### config.mk
export PLATFORM = asap7
export DESIGN_NAME = issue_ctrl_flat
export DESIGN_NICKNAME = d
export VERILOG_FILES = /design/src/rtl/issue_ctrl_pkg.sv /design/src/rtl/issue_ctrl_if.sv /design/src/rtl/idecoder.sv /design/src/rtl/issue_ctrl.sv /design/src/flat_wrapper.sv
export SDC_FILE = /design/constraint.sdc
export NUM_CORES = 1
export LEC_CHECK = 0
export ABC_AREA = 1
export ABC_CLOCK_PERIOD_IN_PS = 570
export BUFFER_PORTS_ARGS = -buffer_cell BUFx3_ASAP7_75t_R
export CORE_MARGIN = 1
export CORE_UTILIZATION = 45
export CORNER = BC
export DETAILED_ROUTE_END_ITERATION = 8
export GPL_TIMING_DRIVEN = 0
export PLACE_DENSITY = 0.78
export SYNTH_ARGS = -nofsm -noshare
export SYNTH_HDL_FRONTEND = slang
export SYNTH_SLANG_ARGS = --single-unit
export TNS_END_PERCENT = 10
### constraint.sdc
# times in ps, capacitances in fF
create_clock -name i_clk -period 570 [get_ports i_clk]
set_input_delay 28.5 -clock i_clk [delete_from_list [all_inputs] [get_ports i_clk]]
set_output_delay 28.5 -clock i_clk [all_outputs]
set_load 5 [all_outputs]
### src/rtl/issue_ctrl_pkg.sv
// Shared Ch0re types: major opcodes, issue-stage states and a register one-hot helper.
package ch0re_types;

   typedef enum logic [4:0] {
      OPC_LOAD     = 5'b00000,
      OPC_MISC_MEM = 5'b00011,
      OPC_OP_IMM   = 5'b00100,
      OPC_AUIPC    = 5'b00101,
      OPC_OP_IMM32 = 5'b00110,
      OPC_STORE    = 5'b01000,
      OPC_OP       = 5'b01100,
      OPC_LUI      = 5'b01101,
      OPC_OP32     = 5'b01110,
      OPC_BRANCH   = 5'b11000,
      OPC_JALR     = 5'b11001,
      OPC_JAL      = 5'b11011,
      OPC_SYSTEM   = 5'b11100
   } opcode_e;

   typedef enum logic [1:0] {
      ISSUE_EMPTY = 2'd0,
      ISSUE_FULL  = 2'd1,
      ISSUE_TRAP  = 2'd2
   } issue_state_e;

   localparam int NUM_REGS = 32;

   function automatic logic [NUM_REGS-1:0] reg_onehot(input logic [4:0] r);
      return NUM_REGS'(1) << r;
   endfunction

endpackage

### src/rtl/issue_ctrl_if.sv
// Fetch, execute, writeback, flush and trap signals of the issue stage, plus debug taps.
interface issue_ctrl_if #(parameter int XLEN = 64);
   import ch0re_types::*;

   // valid/ready: a transfer fires on any rising edge where valid & ready are both 1;
   // once the sender raises valid, it holds valid and payload stable until fire or flush.
   logic             i_fetch_valid;
   logic             o_fetch_ready;
   logic [31:0]      i_fetch_instr;
   logic [XLEN-1:0]  i_fetch_pc;
   logic             o_ex_valid;
   logic             i_ex_ready;
   logic [31:0]      o_ex_instr;
   logic [XLEN-1:0]  o_ex_pc;
   logic             o_ex_is_load;
   logic             i_wb_valid;
   logic [4:0]       i_wb_rd;
   logic             i_flush;
   logic             o_trap;
   logic [XLEN-1:0]  o_trap_pc;
   logic [31:0]      o_trap_instr;
   logic             o_stall;
   issue_state_e     dbg_state;
   logic [31:0]      dbg_pending;

   // master: the issue controller; slave: the surrounding pipeline
   modport master (
      input  i_fetch_valid, i_fetch_instr, i_fetch_pc, i_ex_ready, i_wb_valid, i_wb_rd, i_flush,
      output o_fetch_ready, o_ex_valid, o_ex_instr, o_ex_pc, o_ex_is_load,
             o_trap, o_trap_pc, o_trap_instr, o_stall, dbg_state, dbg_pending
   );
   modport slave (
      output i_fetch_valid, i_fetch_instr, i_fetch_pc, i_ex_ready, i_wb_valid, i_wb_rd, i_flush,
      input  o_fetch_ready, o_ex_valid, o_ex_instr, o_ex_pc, o_ex_is_load,
             o_trap, o_trap_pc, o_trap_instr, o_stall, dbg_state, dbg_pending
   );
endinterface

### src/rtl/idecoder.sv
// RV64I field extractor and legality checker for one 32-bit instruction word.
module idecoder
   import ch0re_types::*;
(
   input  logic [31:0] i_instr,
   output opcode_e     o_opcode,
   output logic [4:0]  o_rd,
   output logic [4:0]  o_rs1,
   output logic [4:0]  o_rs2,
   output logic        o_illegal_instr
);
   logic [2:0] funct3;
   logic [6:0] funct7;
   logic       legal;

   assign funct3   = i_instr[14:12];
   assign funct7   = i_instr[31:25];
   assign o_opcode = opcode_e'(i_instr[6:2]);
   assign o_rd     = i_instr[11:7];
   assign o_rs1    = i_instr[19:15];
   assign o_rs2    = i_instr[24:20];

   always_comb begin
      legal = 1'b0;
      if (i_instr[1:0] == 2'b11) begin
         case (o_opcode)
            OPC_LUI, OPC_AUIPC, OPC_JAL: legal = 1'b1;
            OPC_JALR:     legal = (funct3 == 3'b000);
            OPC_BRANCH:   legal = (funct3[2:1] != 2'b01);
            OPC_LOAD:     legal = (funct3 != 3'b111);
            OPC_STORE:    legal = !funct3[2];
            OPC_MISC_MEM: legal = (funct3 == 3'b000);
            // 64-bit shifts carry shamt[5] in bit 25, so only funct7[6:1] is checked
            OPC_OP_IMM: begin
               case (funct3)
                  3'b001:  legal = (funct7[6:1] == 6'b000000);
                  3'b101:  legal = (funct7[6:1] == 6'b000000) || (funct7[6:1] == 6'b010000);
                  default: legal = 1'b1;
               endcase
            end
            OPC_OP_IMM32: begin
               case (funct3)
                  3'b000:  legal = 1'b1;
                  3'b001:  legal = (funct7 == 7'b0000000);
                  3'b101:  legal = (funct7 == 7'b0000000) || (funct7 == 7'b0100000);
                  default: legal = 1'b0;
               endcase
            end
            OPC_OP: legal = (funct7 == 7'b0000000) ||
                            ((funct7 == 7'b0100000) && ((funct3 == 3'b000) || (funct3 == 3'b101)));
            OPC_OP32: begin
               case (funct3)
                  3'b000, 3'b101: legal = (funct7 == 7'b0000000) || (funct7 == 7'b0100000);
                  3'b001:         legal = (funct7 == 7'b0000000);
                  default:        legal = 1'b0;
               endcase
            end
            OPC_SYSTEM: legal = (i_instr[31:21] == 11'd0) && (i_instr[19:7] == 13'd0);
            default:    legal = 1'b0;
         endcase
      end
   end

   assign o_illegal_instr = !legal;

endmodule

### src/rtl/issue_ctrl.sv
// Decode/issue controller: one-entry decode register, load scoreboard, hazard stall and trap capture.
module issue_ctrl
   import ch0re_types::*;
#(
   parameter int XLEN = 64
) (
   input logic          i_clk,
   input logic          i_rst_n,
   issue_ctrl_if.master bus
);
   issue_state_e    state_q;
   logic [31:0]     instr_q, trap_instr_q;
   logic [XLEN-1:0] pc_q, trap_pc_q;
   logic [31:0]     pending_q, pending_d;

   opcode_e    opcode;
   logic [4:0] rd, rs1, rs2;
   logic       illegal;
   logic       uses_rs1, uses_rs2, writes_rd;
   logic       full, is_load, hazard, ex_valid, issue_fire, fetch_ready, fetch_fire;
   logic [31:0] wb_vec, set_vec, eff_pending;

   idecoder u_idecoder (
      .i_instr         (instr_q),
      .o_opcode        (opcode),
      .o_rd            (rd),
      .o_rs1           (rs1),
      .o_rs2           (rs2),
      .o_illegal_instr (illegal)
   );

   always_comb begin
      uses_rs1  = 1'b0;
      uses_rs2  = 1'b0;
      writes_rd = 1'b0;
      case (opcode)
         OPC_OP, OPC_OP32:         begin uses_rs1 = 1'b1; uses_rs2 = 1'b1; writes_rd = 1'b1; end
         OPC_OP_IMM, OPC_OP_IMM32: begin uses_rs1 = 1'b1; writes_rd = 1'b1; end
         OPC_LOAD, OPC_JALR:       begin uses_rs1 = 1'b1; writes_rd = 1'b1; end
         OPC_STORE, OPC_BRANCH:    begin uses_rs1 = 1'b1; uses_rs2 = 1'b1; end
         OPC_JAL, OPC_LUI, OPC_AUIPC: writes_rd = 1'b1;
         default: ;
      endcase
   end

   // A same-cycle writeback already releases the register it targets.
   assign wb_vec      = bus.i_wb_valid ? reg_onehot(bus.i_wb_rd) : 32'd0;
   assign eff_pending = pending_q & ~wb_vec;
   assign hazard      = (uses_rs1  && (rs1 != 5'd0) && eff_pending[rs1]) ||
                        (uses_rs2  && (rs2 != 5'd0) && eff_pending[rs2]) ||
                        (writes_rd && (rd  != 5'd0) && eff_pending[rd]);

   assign full        = (state_q == ISSUE_FULL);
   assign is_load     = full && (opcode == OPC_LOAD);
   assign ex_valid    = full && !illegal && !hazard;
   assign issue_fire  = ex_valid && bus.i_ex_ready;
   assign fetch_ready = i_rst_n && !bus.i_flush && ((state_q == ISSUE_EMPTY) || (full && issue_fire));
   assign fetch_fire  = bus.i_fetch_valid && fetch_ready;

   // Set beats a same-cycle clear so a reissued load keeps its register reserved.
   assign set_vec   = (issue_fire && is_load && (rd != 5'd0)) ? reg_onehot(rd) : 32'd0;
   assign pending_d = ((pending_q & ~wb_vec) | set_vec) & ~32'd1;

   always_ff @(posedge i_clk or negedge i_rst_n) begin
      if (!i_rst_n) begin
         pending_q <= '0;
      end else begin
         pending_q <= pending_d;
      end
   end

   always_ff @(posedge i_clk or negedge i_rst_n) begin
      if (!i_rst_n) begin
         state_q      <= ISSUE_EMPTY;
         instr_q      <= '0;
         pc_q         <= '0;
         trap_instr_q <= '0;
         trap_pc_q    <= '0;
      end else if (bus.i_flush) begin
         state_q <= ISSUE_EMPTY;
      end else begin
         case (state_q)
            ISSUE_EMPTY: begin
               if (fetch_fire) begin
                  instr_q <= bus.i_fetch_instr;
                  pc_q    <= bus.i_fetch_pc;
                  state_q <= ISSUE_FULL;
               end
            end
            ISSUE_FULL: begin
               if (illegal) begin
                  trap_instr_q <= instr_q;
                  trap_pc_q    <= pc_q;
                  state_q      <= ISSUE_TRAP;
               end else if (issue_fire) begin
                  if (fetch_fire) begin
                     instr_q <= bus.i_fetch_instr;
                     pc_q    <= bus.i_fetch_pc;
                  end else begin
                     state_q <= ISSUE_EMPTY;
                  end
               end
            end
            default: state_q <= ISSUE_TRAP;
         endcase
      end
   end

   assign bus.o_fetch_ready = fetch_ready;
   assign bus.o_ex_valid    = ex_valid;
   assign bus.o_ex_instr    = instr_q;
   assign bus.o_ex_pc       = pc_q;
   assign bus.o_ex_is_load  = is_load;
   assign bus.o_trap        = (state_q == ISSUE_TRAP);
   assign bus.o_trap_pc     = trap_pc_q;
   assign bus.o_trap_instr  = trap_instr_q;
   assign bus.o_stall       = full && !illegal && hazard;
   assign bus.dbg_state     = state_q;
   assign bus.dbg_pending   = pending_q;

endmodule

### src/flat_wrapper.sv
// flat-port wrapper written by rule: the top's interface ports become plain ports
module issue_ctrl_flat import ch0re_types::*;
#(
   parameter int XLEN = 64
)
  (i_clk, i_rst_n, bus_i_fetch_valid, bus_i_fetch_instr, bus_i_fetch_pc, bus_i_ex_ready, bus_i_wb_valid, bus_i_wb_rd, bus_i_flush, bus_o_fetch_ready, bus_o_ex_valid, bus_o_ex_instr, bus_o_ex_pc, bus_o_ex_is_load, bus_o_trap, bus_o_trap_pc, bus_o_trap_instr, bus_o_stall, bus_dbg_state, bus_dbg_pending);
  issue_ctrl_if #(.XLEN(XLEN)) bus_i ();
  input logic i_clk;
  input logic i_rst_n;
  input wire logic [$bits(bus_i.i_fetch_valid)-1:0] bus_i_fetch_valid;
  input wire logic [$bits(bus_i.i_fetch_instr)-1:0] bus_i_fetch_instr;
  input wire logic [$bits(bus_i.i_fetch_pc)-1:0] bus_i_fetch_pc;
  input wire logic [$bits(bus_i.i_ex_ready)-1:0] bus_i_ex_ready;
  input wire logic [$bits(bus_i.i_wb_valid)-1:0] bus_i_wb_valid;
  input wire logic [$bits(bus_i.i_wb_rd)-1:0] bus_i_wb_rd;
  input wire logic [$bits(bus_i.i_flush)-1:0] bus_i_flush;
  output wire logic [$bits(bus_i.o_fetch_ready)-1:0] bus_o_fetch_ready;
  output wire logic [$bits(bus_i.o_ex_valid)-1:0] bus_o_ex_valid;
  output wire logic [$bits(bus_i.o_ex_instr)-1:0] bus_o_ex_instr;
  output wire logic [$bits(bus_i.o_ex_pc)-1:0] bus_o_ex_pc;
  output wire logic [$bits(bus_i.o_ex_is_load)-1:0] bus_o_ex_is_load;
  output wire logic [$bits(bus_i.o_trap)-1:0] bus_o_trap;
  output wire logic [$bits(bus_i.o_trap_pc)-1:0] bus_o_trap_pc;
  output wire logic [$bits(bus_i.o_trap_instr)-1:0] bus_o_trap_instr;
  output wire logic [$bits(bus_i.o_stall)-1:0] bus_o_stall;
  output wire logic [$bits(bus_i.dbg_state)-1:0] bus_dbg_state;
  output wire logic [$bits(bus_i.dbg_pending)-1:0] bus_dbg_pending;
  assign bus_i.i_fetch_valid = bus_i_fetch_valid;
  assign bus_i.i_fetch_instr = bus_i_fetch_instr;
  assign bus_i.i_fetch_pc = bus_i_fetch_pc;
  assign bus_i.i_ex_ready = bus_i_ex_ready;
  assign bus_i.i_wb_valid = bus_i_wb_valid;
  assign bus_i.i_wb_rd = bus_i_wb_rd;
  assign bus_i.i_flush = bus_i_flush;
  assign bus_o_fetch_ready = bus_i.o_fetch_ready;
  assign bus_o_ex_valid = bus_i.o_ex_valid;
  assign bus_o_ex_instr = bus_i.o_ex_instr;
  assign bus_o_ex_pc = bus_i.o_ex_pc;
  assign bus_o_ex_is_load = bus_i.o_ex_is_load;
  assign bus_o_trap = bus_i.o_trap;
  assign bus_o_trap_pc = bus_i.o_trap_pc;
  assign bus_o_trap_instr = bus_i.o_trap_instr;
  assign bus_o_stall = bus_i.o_stall;
  assign bus_dbg_state = bus_i.dbg_state;
  assign bus_dbg_pending = bus_i.dbg_pending;
  issue_ctrl #(.XLEN(XLEN)) u_core (.i_clk(i_clk), .i_rst_n(i_rst_n), .bus(bus_i));
endmodule
==> impl_metrics.csv, run 1 <==
group,metric,value,unit
critical_path,crit_path_end_kind,"output port",
synthesis,synth_top_cell_by_area,"DFFASRHQNx1",
synthesis,ys_types,36,
cts,path_clk_slew,12,ps
critical_path,crit_family,"buffers and inverters",
cells_and_area,n_antenna_cell,0,
die,coreArea,391,um2
critical_path,slowest_delay,40,ps
sta,maxSlewHeadroom,35.5,%
route,drt-total-wl,5.58,mm
run,drv_cap,0,
pwr,peakVddDrop,4.71,mV
grt,grt_pass1_vias,15426,
synthesis,ys.flop_type,"DFFASRHQNx1",
critical_path,cp_num_buf_inv,4,
cells_and_area,final_layout_size_suffix_gt1_share,42.2,%
cells_and_area,nets,2412,
cts,cts_root_buf,"BUFx4",
synthesis,yosys-top-cells-count,"252 x NOR2x1, 247 x INVx1, 225 x DFFASRHQNx1",
grt,track_usage,13.8,%
sta,fin_crit,392,ps
synthesis,syn_avg_cell_area,0.136,um2
route,remaining_drc_errors,0,
route,wl_m3,2.81,mm
cells_and_area,n_fill_cell,1720,
die,die_w,21.9,um
cts,cts_tree,"built",
cells_and_area,synthToLayoutAreaGrowth,45.3,%
critical_path,timing.rr.start,"u_core.bus.o_ex_instr[7]$_DFFE_PN0P_",
sta,hold_viol,0,
die,num_rows,73,
route,wire_per_inst,2.26,um
cts,clock_path_buffers,3,
die,die_y,21.9,um
critical_path,critPathSlowestCell,"DFFASRHQNx1",
route,wl_m4,865,um
synthesis,ys_ff_latch,225,
sta,finalMaxSlewViolations,0,
pwr,leakage,128,nW
grt,grt_max_degree,92,
route,drtAntennaViolNets,0,
die,start_util,45.6,%
critical_path,cp_common_cell,"AOI21x1",
sta,fmax,2.55,GHz
critical_path,cp.required,542,ps
synthesis,synth_seq_area_share,47.9,%
sta,rsz0062_at_grt,"false",
sta,period_share,68.8,%
min_path,min_path_type,"input pin to async pin",
route,vias,16235,
route,viasPerCell,6.57,
synthesis,yosysMostFrequentCell,"NOR2x1",
grt,grt_first_pass_wirelength,8.43,mm
synthesis,synth_cells,1312,
synthesis,synth.area.top_cells,"DFFASRHQNx1 48%, NOR2x1 12%, AO21x1 7.5%",
critical_path,cp_max_fo,10,
synthesis,ys_warn_count,1,
critical_path,startpoint,"u_core.bus.o_ex_instr[7]$_DFFE_PN0P_",
placement,port-buffer-count,334,
sta,setup_viol,0,
route,wl_m2,1.66,mm
cts,cts.htree.levels,1,
pwr,fin_total_pwr,3.71,mW
cts,numCtsBuffers,27,
critical_path,path_class,"register to output port",
die,die_area,479,um2
placement,hpwl,3.64,mm
route,drt_iter0_markers,385,
placement,gp_congestion,0.619,
run_status,status,"complete, no violations",
cts,cts.sink_count,225,
sta,finalSetupTns,0,ps
critical_path,worstSetupStartpointType,"register",
pwr,p_per_area,14300,mW/mm2
critical_path,worstPathArrival,364,ps
critical_path,crit_chain,"BUFx3, NOR2x1, INVx1, BUFx2, AOI211x1, NOR2x1, AOI21x1, AOI21x1, AOI21x1, NAND2x1, NAND2x2, NOR3x2, AOI21x1, NOR2x1, BUFx3",
sta,skew,6.71,ps
die,io_pins,338,
synthesis,yosysTopAreaCellShare,47.9,%
grt,grt_overflow,0,
sta,worstMarginPinSlew,206,ps
synthesis,ys_async_sr_fraction,100,%
cts,clk_latency,78,ps
synthesis,synth_area,178,um2
route,drt-pass1-iter-count,4,
## where the power goes
group | switching [mW] | internal [mW]
combinational | 1.20 | 0.896
clock | 0.224 | 0.316
sequential | 0.181 | 0.895
## cell type report
| type | count | area [um2] | share of cell area, % |
|---|---|---|---|
| inverters | 259 | 11.6 | 4.48 |
| plain buffers | 76 | 7.73 | 2.99 |
| clock buffers | 45 | 7.06 | 2.73 |
| clock inverters | 3 | 0.262 | 0.101 |
| flip-flops and latches | 225 | 85.3 | 33.0 |
| multi-input cells | 750 | 73.3 | 28.3 |
| tie cells | 226 | 9.89 | 3.82 |
| repair buffers | 740 | 59.3 | 22.9 |
| well taps | 146 | 4.26 | 1.65 |
## tightest hold or removal path: cells and delay by family
kind / cells / cell delay [ps]
buf+inv: 5 / 69
## state kept, by name, summed over array words and instances (netlist names)
signal                   count
u_core.bus.o_ex_pc          64
u_core.bus.o_trap_pc        64
u_core.bus.o_ex_instr       32
u_core.bus.o_trap_instr     32
u_core.bus.dbg_pending      31
u_core.bus.dbg_state         2
## cell usage in the layout (no fill, tap or decap), drive strengths merged
cell | Yosys | final
AO21 | 223 | 223
OA21 | 7 | 7
AOI211 | 7 | 7
NAND3 | 11 | 11
OA211 | 1 | 1
TIEHI | 1 | 225
OR4 | 16 | 16
OAI21 | 64 | 64
AO221 | 1 | 1
NAND2 | 52 | 52
INV | 259 | 262
AND2 | 19 | 19
AOI21 | 36 | 36
DFFASRHQN | 225 | 225
AND4 | 11 | 11
BUF | 76 | 861
NOR2 | 255 | 255
AND3 | 25 | 25
TIELO | 1 | 1
OR2 | 1 | 1
AO22 | 3 | 3
OR3 | 1 | 1
NOR3 | 12 | 12
AOI22 | 3 | 3
AO32 | 2 | 2
## timing repair
action | in CTS | in global routing
setup buffers | 0 | 0
hold buffers | 400 | 4
hold endpoints to repair | 156 | 4
gates resized for setup | 0 | 0
## routing by layer
layer  vias up  track usage [%]
M5           2             3.58
M7           -                0
M1        5844                -
M2        8603             29.3
M6           0                0
M4         252             5.14
M3        1534             29.6
## stage by stage
step,setup slack [ps],cells,utilization [%],instance area [um2],hold WS [ps]
after CTS,180,2466,66.2,258,0.0372
after detailed placement,213,2018,56.8,222,42.6
after global routing,160,2470,66.2,259,3.33
after global placement,133,2016,56.7,221,42.4
final,178,2470,66.2,259,3.68
after floorplan,229,1536,-,188,11.6
## path summary, 6_finish.rpt
kind | endpoint | slack, ps | cells after the start
hold / removal | u_core.bus.o_ex_instr[18]$_DFFE_PN0P_ | 4 | 5
hold reg to reg | u_core.bus.o_trap_pc[62]$_DFFE_PN0P_ | 49 | 2
setup / recovery | bus_o_fetch_ready | 178 | 15
setup reg to reg | u_core.bus.o_ex_pc[26]$_DFFE_PN0P_ | 189 | 19
max in group asynchronous | u_core.bus.o_ex_pc[28]$_DFFE_PN0P_ | 483 | 5
min in group i_clk | u_core.bus.dbg_pending[5]$_DFF_PN0_ | 6 | 4
## kinds of logic after synthesis
logic type,synth area share (%)
compound gates,19.9
other cells,0.0491
simple gates,21.3
flops,47.9
buf+inv,10.9
(Power assumes the default switching activity.)
==> inputs of run 2 (changes only) <==
ABC_CLOCK_PERIOD_IN_PS = 365   (was 570)
clock period = 365 ps   (was 570 ps; I/O delays follow)
==> impl_metrics.csv, run 2 (same netlist as run 1, synthesis figures left out) <==
group,metric,value,unit
critical_path,regToRegSetupSlack,16,ps
run,drv_cap,0,
sta,worstMarginPinSlew,202,ps
critical_path,cp_num_buf_inv,7,
cells_and_area,nets,2504,
die,die_area,479,um2
sta,finalMaxSlewViolations,0,
critical_path,path_class,"register to register",
grt,grt_overflow,0,
cts,clock_path_buffers,3,
die,start_util,45.6,%
sta,hold_viol,0,
die,die_y,21.9,um
grt,track_usage,14.4,%
route,drt-pass1-iter-count,4,
cells_and_area,multi_input_area,73.8,um2
sta,fmax,2.86,GHz
route,viasPerCell,6.64,
pwr,peakVddDrop,6.72,mV
run_status,status,"complete, no violations",
route,vias,17022,
cts,numCtsBuffers,27,
sta,period_share,95.7,%
sta,setup_viol,0,
cts,cts.htree.levels,1,
cells_and_area,final-seq-area,85.3,um2
grt,grt_pass1_vias,15697,
sta,skew,6.99,ps
critical_path,worstPathArrival,410,ps
die,io_pins,338,
cells_and_area,final_layout_size_suffix_gt1_share,45.0,%
min_path,min_to,"u_core.bus.o_ex_instr[21]$_DFFE_PN0P_",
critical_path,crit_family,"buffers and inverters",
cells_and_area,final_common_cell,"BUFx2",
critical_path,critPathSlowestCell,"DFFASRHQNx1",
critical_path,ff2ff_path_depth,20,
route,drtAntennaViolNets,0,
critical_path,cp.required,425,ps
route,remaining_drc_errors,0,
critical_path,cp_max_fo,10,
pwr,p_per_area,21700,mW/mm2
critical_path,cp_common_cell,"AOI21x1",
pwr,leakage,133,nW
cts,cts_root_buf,"BUFx4",
critical_path,worstSetupStartpointType,"register",
cells_and_area,n_fill_cell,1622,
cells_and_area,fin_util,68.2,%
pwr,fin_total_pwr,5.79,mW
critical_path,crit_path_end_kind,"register",
critical_path,slowest_delay,43,ps
sta,rsz0062_at_grt,"false",
cells_and_area,n_antenna_cell,0,
cts,clk_latency,78,ps
placement,hpwl,3.64,mm
critical_path,timing.rr.start,"u_core.bus.o_ex_instr[7]$_DFFE_PN0P_",
die,num_rows,73,
sta,maxSlewHeadroom,36.8,%
die,die_w,21.9,um
cells_and_area,most-common-layout-cells,"533 x BUFx2, 359 x BUFx3, 247 x NOR2x1",
route,drt_iter0_markers,409,
min_path,min_from,"bus_i_fetch_instr[21]",
cts,cts_tree,"built",
cts,cts.sink_count,225,
cts,path_clk_slew,12,ps
grt,grt_max_degree,92,
min_path,whs_path_depth,6,
min_path,min_path_type,"input pin to register",
cells_and_area,synthToLayoutAreaGrowth,49.7,%
die,coreArea,391,um2
route,drt-total-wl,6.05,mm
critical_path,r2r-end,"u_core.bus.o_ex_pc[23]$_DFFE_PN0P_",
placement,gp_congestion,0.619,
grt,grt_first_pass_wirelength,8.73,mm
sta,fin_crit,349,ps
critical_path,crit_chain,"BUFx6f, INVx3, NOR2x2, INVx2, BUFx4f, NOR2x1, NOR2x1, AOI21x1, AOI21x1, AOI21x1, NAND2x1, NAND2x2, NOR3x2, AOI21x1, BUFx3, NOR3x2, BUFx12f, BUFx12f, NOR2x1, AO21x2",
placement,port-buffer-count,334,
route,wire_per_inst,2.36,um
## run 2: area by class of cell
type / instances / area share (%)
Timing Repair Buffer: 832 / 24.8
Multi-Input combinational cell: 750 / 27.7
Tie cell: 226 / 3.71
Inverter: 259 / 4.38
Tap cell: 146 / 1.60
Sequential cell: 225 / 32.0
Buffer: 76 / 3.03
Clock inverter: 3 / 0.0985
Clock buffer: 45 / 2.65
## run 2: worst max-delay path by stage
stage / slack [ps] / start / to / depth (start not counted)
after floorplan: 24 / u_core.bus.o_ex_instr[4]$_DFFE_PN0P_ / u_core.bus.o_ex_instr[24]$_DFFE_PN0P_ / 15
after global placement: -62 / i_rst_n / u_core.bus.o_ex_pc[26]$_DFFE_PN0P_ / 7
after detailed placement: 12 / u_core.bus.o_ex_instr[7]$_DFFE_PN0P_ / u_core.bus.dbg_pending[2]$_DFF_PN0_ / 18
after CTS: 3 / u_core.bus.o_ex_instr[6]$_DFFE_PN0P_ / bus_o_fetch_ready / 11
after global routing: 2 / u_core.bus.o_ex_instr[7]$_DFFE_PN0P_ / bus_o_fetch_ready / 16
final: 16 / u_core.bus.o_ex_instr[7]$_DFFE_PN0P_ / u_core.bus.o_ex_pc[23]$_DFFE_PN0P_ / 20
## run 2: what timing repair did
action                                  CTS  global route
endpoints found under the setup margin    1           100
pin swaps                                 1             4
hold buffers                            416            69
setup buffers                             3             8
cloned                                    0             0
hold endpoints to repair                199            37
gates resized for setup                   3            25
## run 2: report_power, final
| part | switching (mW) | internal (mW) | total, mW | leakage (nW) |
|---|---|---|---|---|
| sequential | 0.289 | 1.40 | 1.69 | 25.4 |
| clock | 0.357 | 0.494 | 0.851 | 6.21 |
| combinational | 1.89 | 1.36 | 3.25 | 102 |
| total | 2.54 | 3.25 | 5.79 | 133 |
## run 2: stage by stage
stage	TNS (ps)	hold slack [ps]	area (um2)	worst slack [ps]	std cells
2_1_floorplan	0	1.35	188	23.7	1536
3_3_place_gp	-5446	32.2	221	-61.6	2016
3_5_place_dp	0	32.3	222	11.5	2018
4_1_cts	0	-22.5	260	2.81	2485
5_1_grt	0	-0.469	267	1.95	2562
6_report	0	3.43	267	15.7	2562
## run 2: tightest hold or removal path, delay by kind of cell
family	cells	cell delay, ps
buf+inv	5	59
compound gates	1	14
## run 2: metal layers
| layer | wire [um] | vias to the layer above | GRT usage [%] |
|---|---|---|---|
| M1 | - | 6028 | - |
| M7 | 0 | - | 0 |
| M2 | 1760 | 8933 | 29.5 |
| M4 | 961 | 298 | 6.56 |
| M3 | 3030 | 1755 | 30.0 |
| M6 | 9 | 0 | 0.195 |
| M5 | 290 | 8 | 4.52 |
==> inputs of run 3 (changes only) <==
CELL_PAD_IN_SITES_DETAIL_PLACEMENT = 1   (was default)
CELL_PAD_IN_SITES_GLOBAL_PLACEMENT = 1   (was default)
CORE_UTILIZATION = 43   (was 45)
PLACE_DENSITY = 0.9   (was 0.78)
==> impl_metrics.csv, run 3 (same netlist as run 1, synthesis figures left out) <==
group,metric,value,unit
cells_and_area,n_fill_cell,3362,
run_status,violations,"setup timing",
min_path,min_path_type,"input pin to async pin",
grt,grt_max_degree,78,
route,drt_iter0_markers,359,
sta,fmax,2.73,GHz
grt,grt_first_pass_wirelength,10.7,mm
cts,path_clk_slew,14,ps
cts,clock_path_buffers,3,
die,die_y,22.3,um
run_status,status,"finished, violations left",
cts,numCtsBuffers,27,
die,die_w,22.3,um
route,drt-total-wl,8.00,mm
critical_path,cp_max_fo,10,
placement,dp_cells,2023,
pwr,leakage,132,nW
die,coreArea,411,um2
critical_path,crit_path_end_kind,"register",
route,viasPerCell,7.12,
grt,track_usage,17.6,%
die,start_util,43.3,%
die,io_pins,338,
cells_and_area,nets,2484,
die,num_rows,75,
sta,hold_viol,0,
sta,worstMarginPinSlew,243,ps
sta,setup_ws,-1.42,ps
sta,hold_ws,1.23,ps
pwr,p_per_area,22300,mW/mm2
sta,setup_viol,1,
route,drt-pass1-iter-count,4,
cells_and_area,most-common-layout-cells,"524 x BUFx2, 351 x BUFx3, 248 x NOR2x1",
route,wire_per_inst,3.15,um
placement,port-buffer-count,334,
cts,clk_latency,80,ps
critical_path,worstSetupStartpointType,"register",
sta,fin_crit,366,ps
critical_path,cp.required,426,ps
cts,cts_root_buf,"BUFx4",
critical_path,startpoint,"u_core.bus.o_ex_instr[29]$_DFFE_PN0P_",
route,vias,18107,
cells_and_area,synthToLayoutAreaGrowth,48.5,%
cells_and_area,final-seq-area,85.3,um2
grt,grt_overflow,0,
placement,hpwl,3.98,mm
critical_path,worstPathArrival,428,ps
cts,cts.sink_count,225,
cells_and_area,stdcell_count,2543,
cells_and_area,n_antenna_cell,0,
cts,cts_tree,"built",
placement,gp_congestion,0.613,
sta,period_share,100,%
route,drtAntennaViolNets,0,
critical_path,regToRegSetupSlack,-1,ps
sta,finalMaxSlewViolations,0,
route,remaining_drc_errors,0,
cells_and_area,final_common_cell,"BUFx2",
cts,cts.htree.levels,1,
critical_path,timing.rr.start,"u_core.bus.o_ex_instr[29]$_DFFE_PN0P_",
grt,grt_pass1_vias,16612,
sta,skew,9.43,ps
die,die_area,499,um2
cells_and_area,final_layout_size_suffix_gt1_share,44.4,%
critical_path,path_class,"register to register",
pwr,peakVddDrop,6.37,mV
run,drv_cap,0,
cells_and_area,multi_input_area,73.7,um2
sta,maxSlewHeadroom,24.1,%
## run 3: layer usage
metal  wire length, um  track usage, %  up-vias
M1                   -               -     5985
M3                4250            39.9     1879
M5                 498            6.00        4
M7                   0               0        -
M6                   3               0        0
M4                1010            6.11      368
M2                2240            33.4     9871
## run 3: final cells by class
cell class	count	area share, %
Sequential cell	225	32.3
Inverter	259	4.43
Timing Repair Buffer	812	24.5
Clock inverter	2	0.0772
Tie cell	226	3.74
Clock buffer	43	2.40
Tap cell	150	1.65
Buffer	76	3.04
Multi-Input combinational cell	750	27.9
## run 3: final timing paths
| path | endpoint | cells after the start |
|---|---|---|
| max reg2reg | u_core.bus.o_ex_pc[62]$_DFFE_PN0P_ | 16 |
| min | u_core.bus.o_trap_pc[3]$_DFFE_PN0P_ | 4 |
| max in group asynchronous | u_core.bus.o_trap_pc[44]$_DFFE_PN0P_ | 6 |
| min reg2reg | u_core.bus.o_trap_pc[57]$_DFFE_PN0P_ | 2 |
| min in group i_clk | u_core.bus.o_ex_pc[26]$_DFFE_PN0P_ | 6 |
| max | u_core.bus.o_ex_pc[62]$_DFFE_PN0P_ | 16 |
## run 3: power by group
group	switching [mW]	internal [mW]
logic	1.99	1.35
registers	0.344	1.40
clock network	0.367	0.440
## run 3: per-stage QoR
step / utilization, % / setup TNS (ps) / setup slack [ps] / area, um2 / total power [mW]
floorplan: - / 0 / 23.7 / 188 / 3.76
global placement: 53.9 / -5773 / -65.4 / 221 / 4.63
detailed placement: 54.1 / 0 / 13.7 / 222 / 4.67
CTS: 63.1 / 0 / 3.10 / 260 / 5.61
global route: 64.3 / -12.2 / -5.68 / 264 / 5.99
finish: 64.3 / -1.42 / -1.42 / 264 / 5.89
## run 3: worst max-delay path, cell delays in order, from the launching register on
cell,delay [ps]
DFFASRHQNx1,53
INVx1,17
OR4x1,36
NOR3x1,18
AND2x2,17
AND3x1,19
OAI21x1,10
AOI21x1,18
NAND2x2,12
NOR3x2,16
AOI21x1,14
BUFx3,18
NOR3x2,16
BUFx6f,21
BUFx3,23
AO21x1,17
BUFx2,14
## run 3: timing repair
item / 4_1_cts / 5_1_grt
hold endpoints to repair: 255 / 35
hold buffers: 415 / 55
setup buffers: 3 / 2
pin swaps: 1 / 2
setup endpoints to repair: 1 / 97
gates resized for setup: 3 / 23
gates cloned: 0 / 0
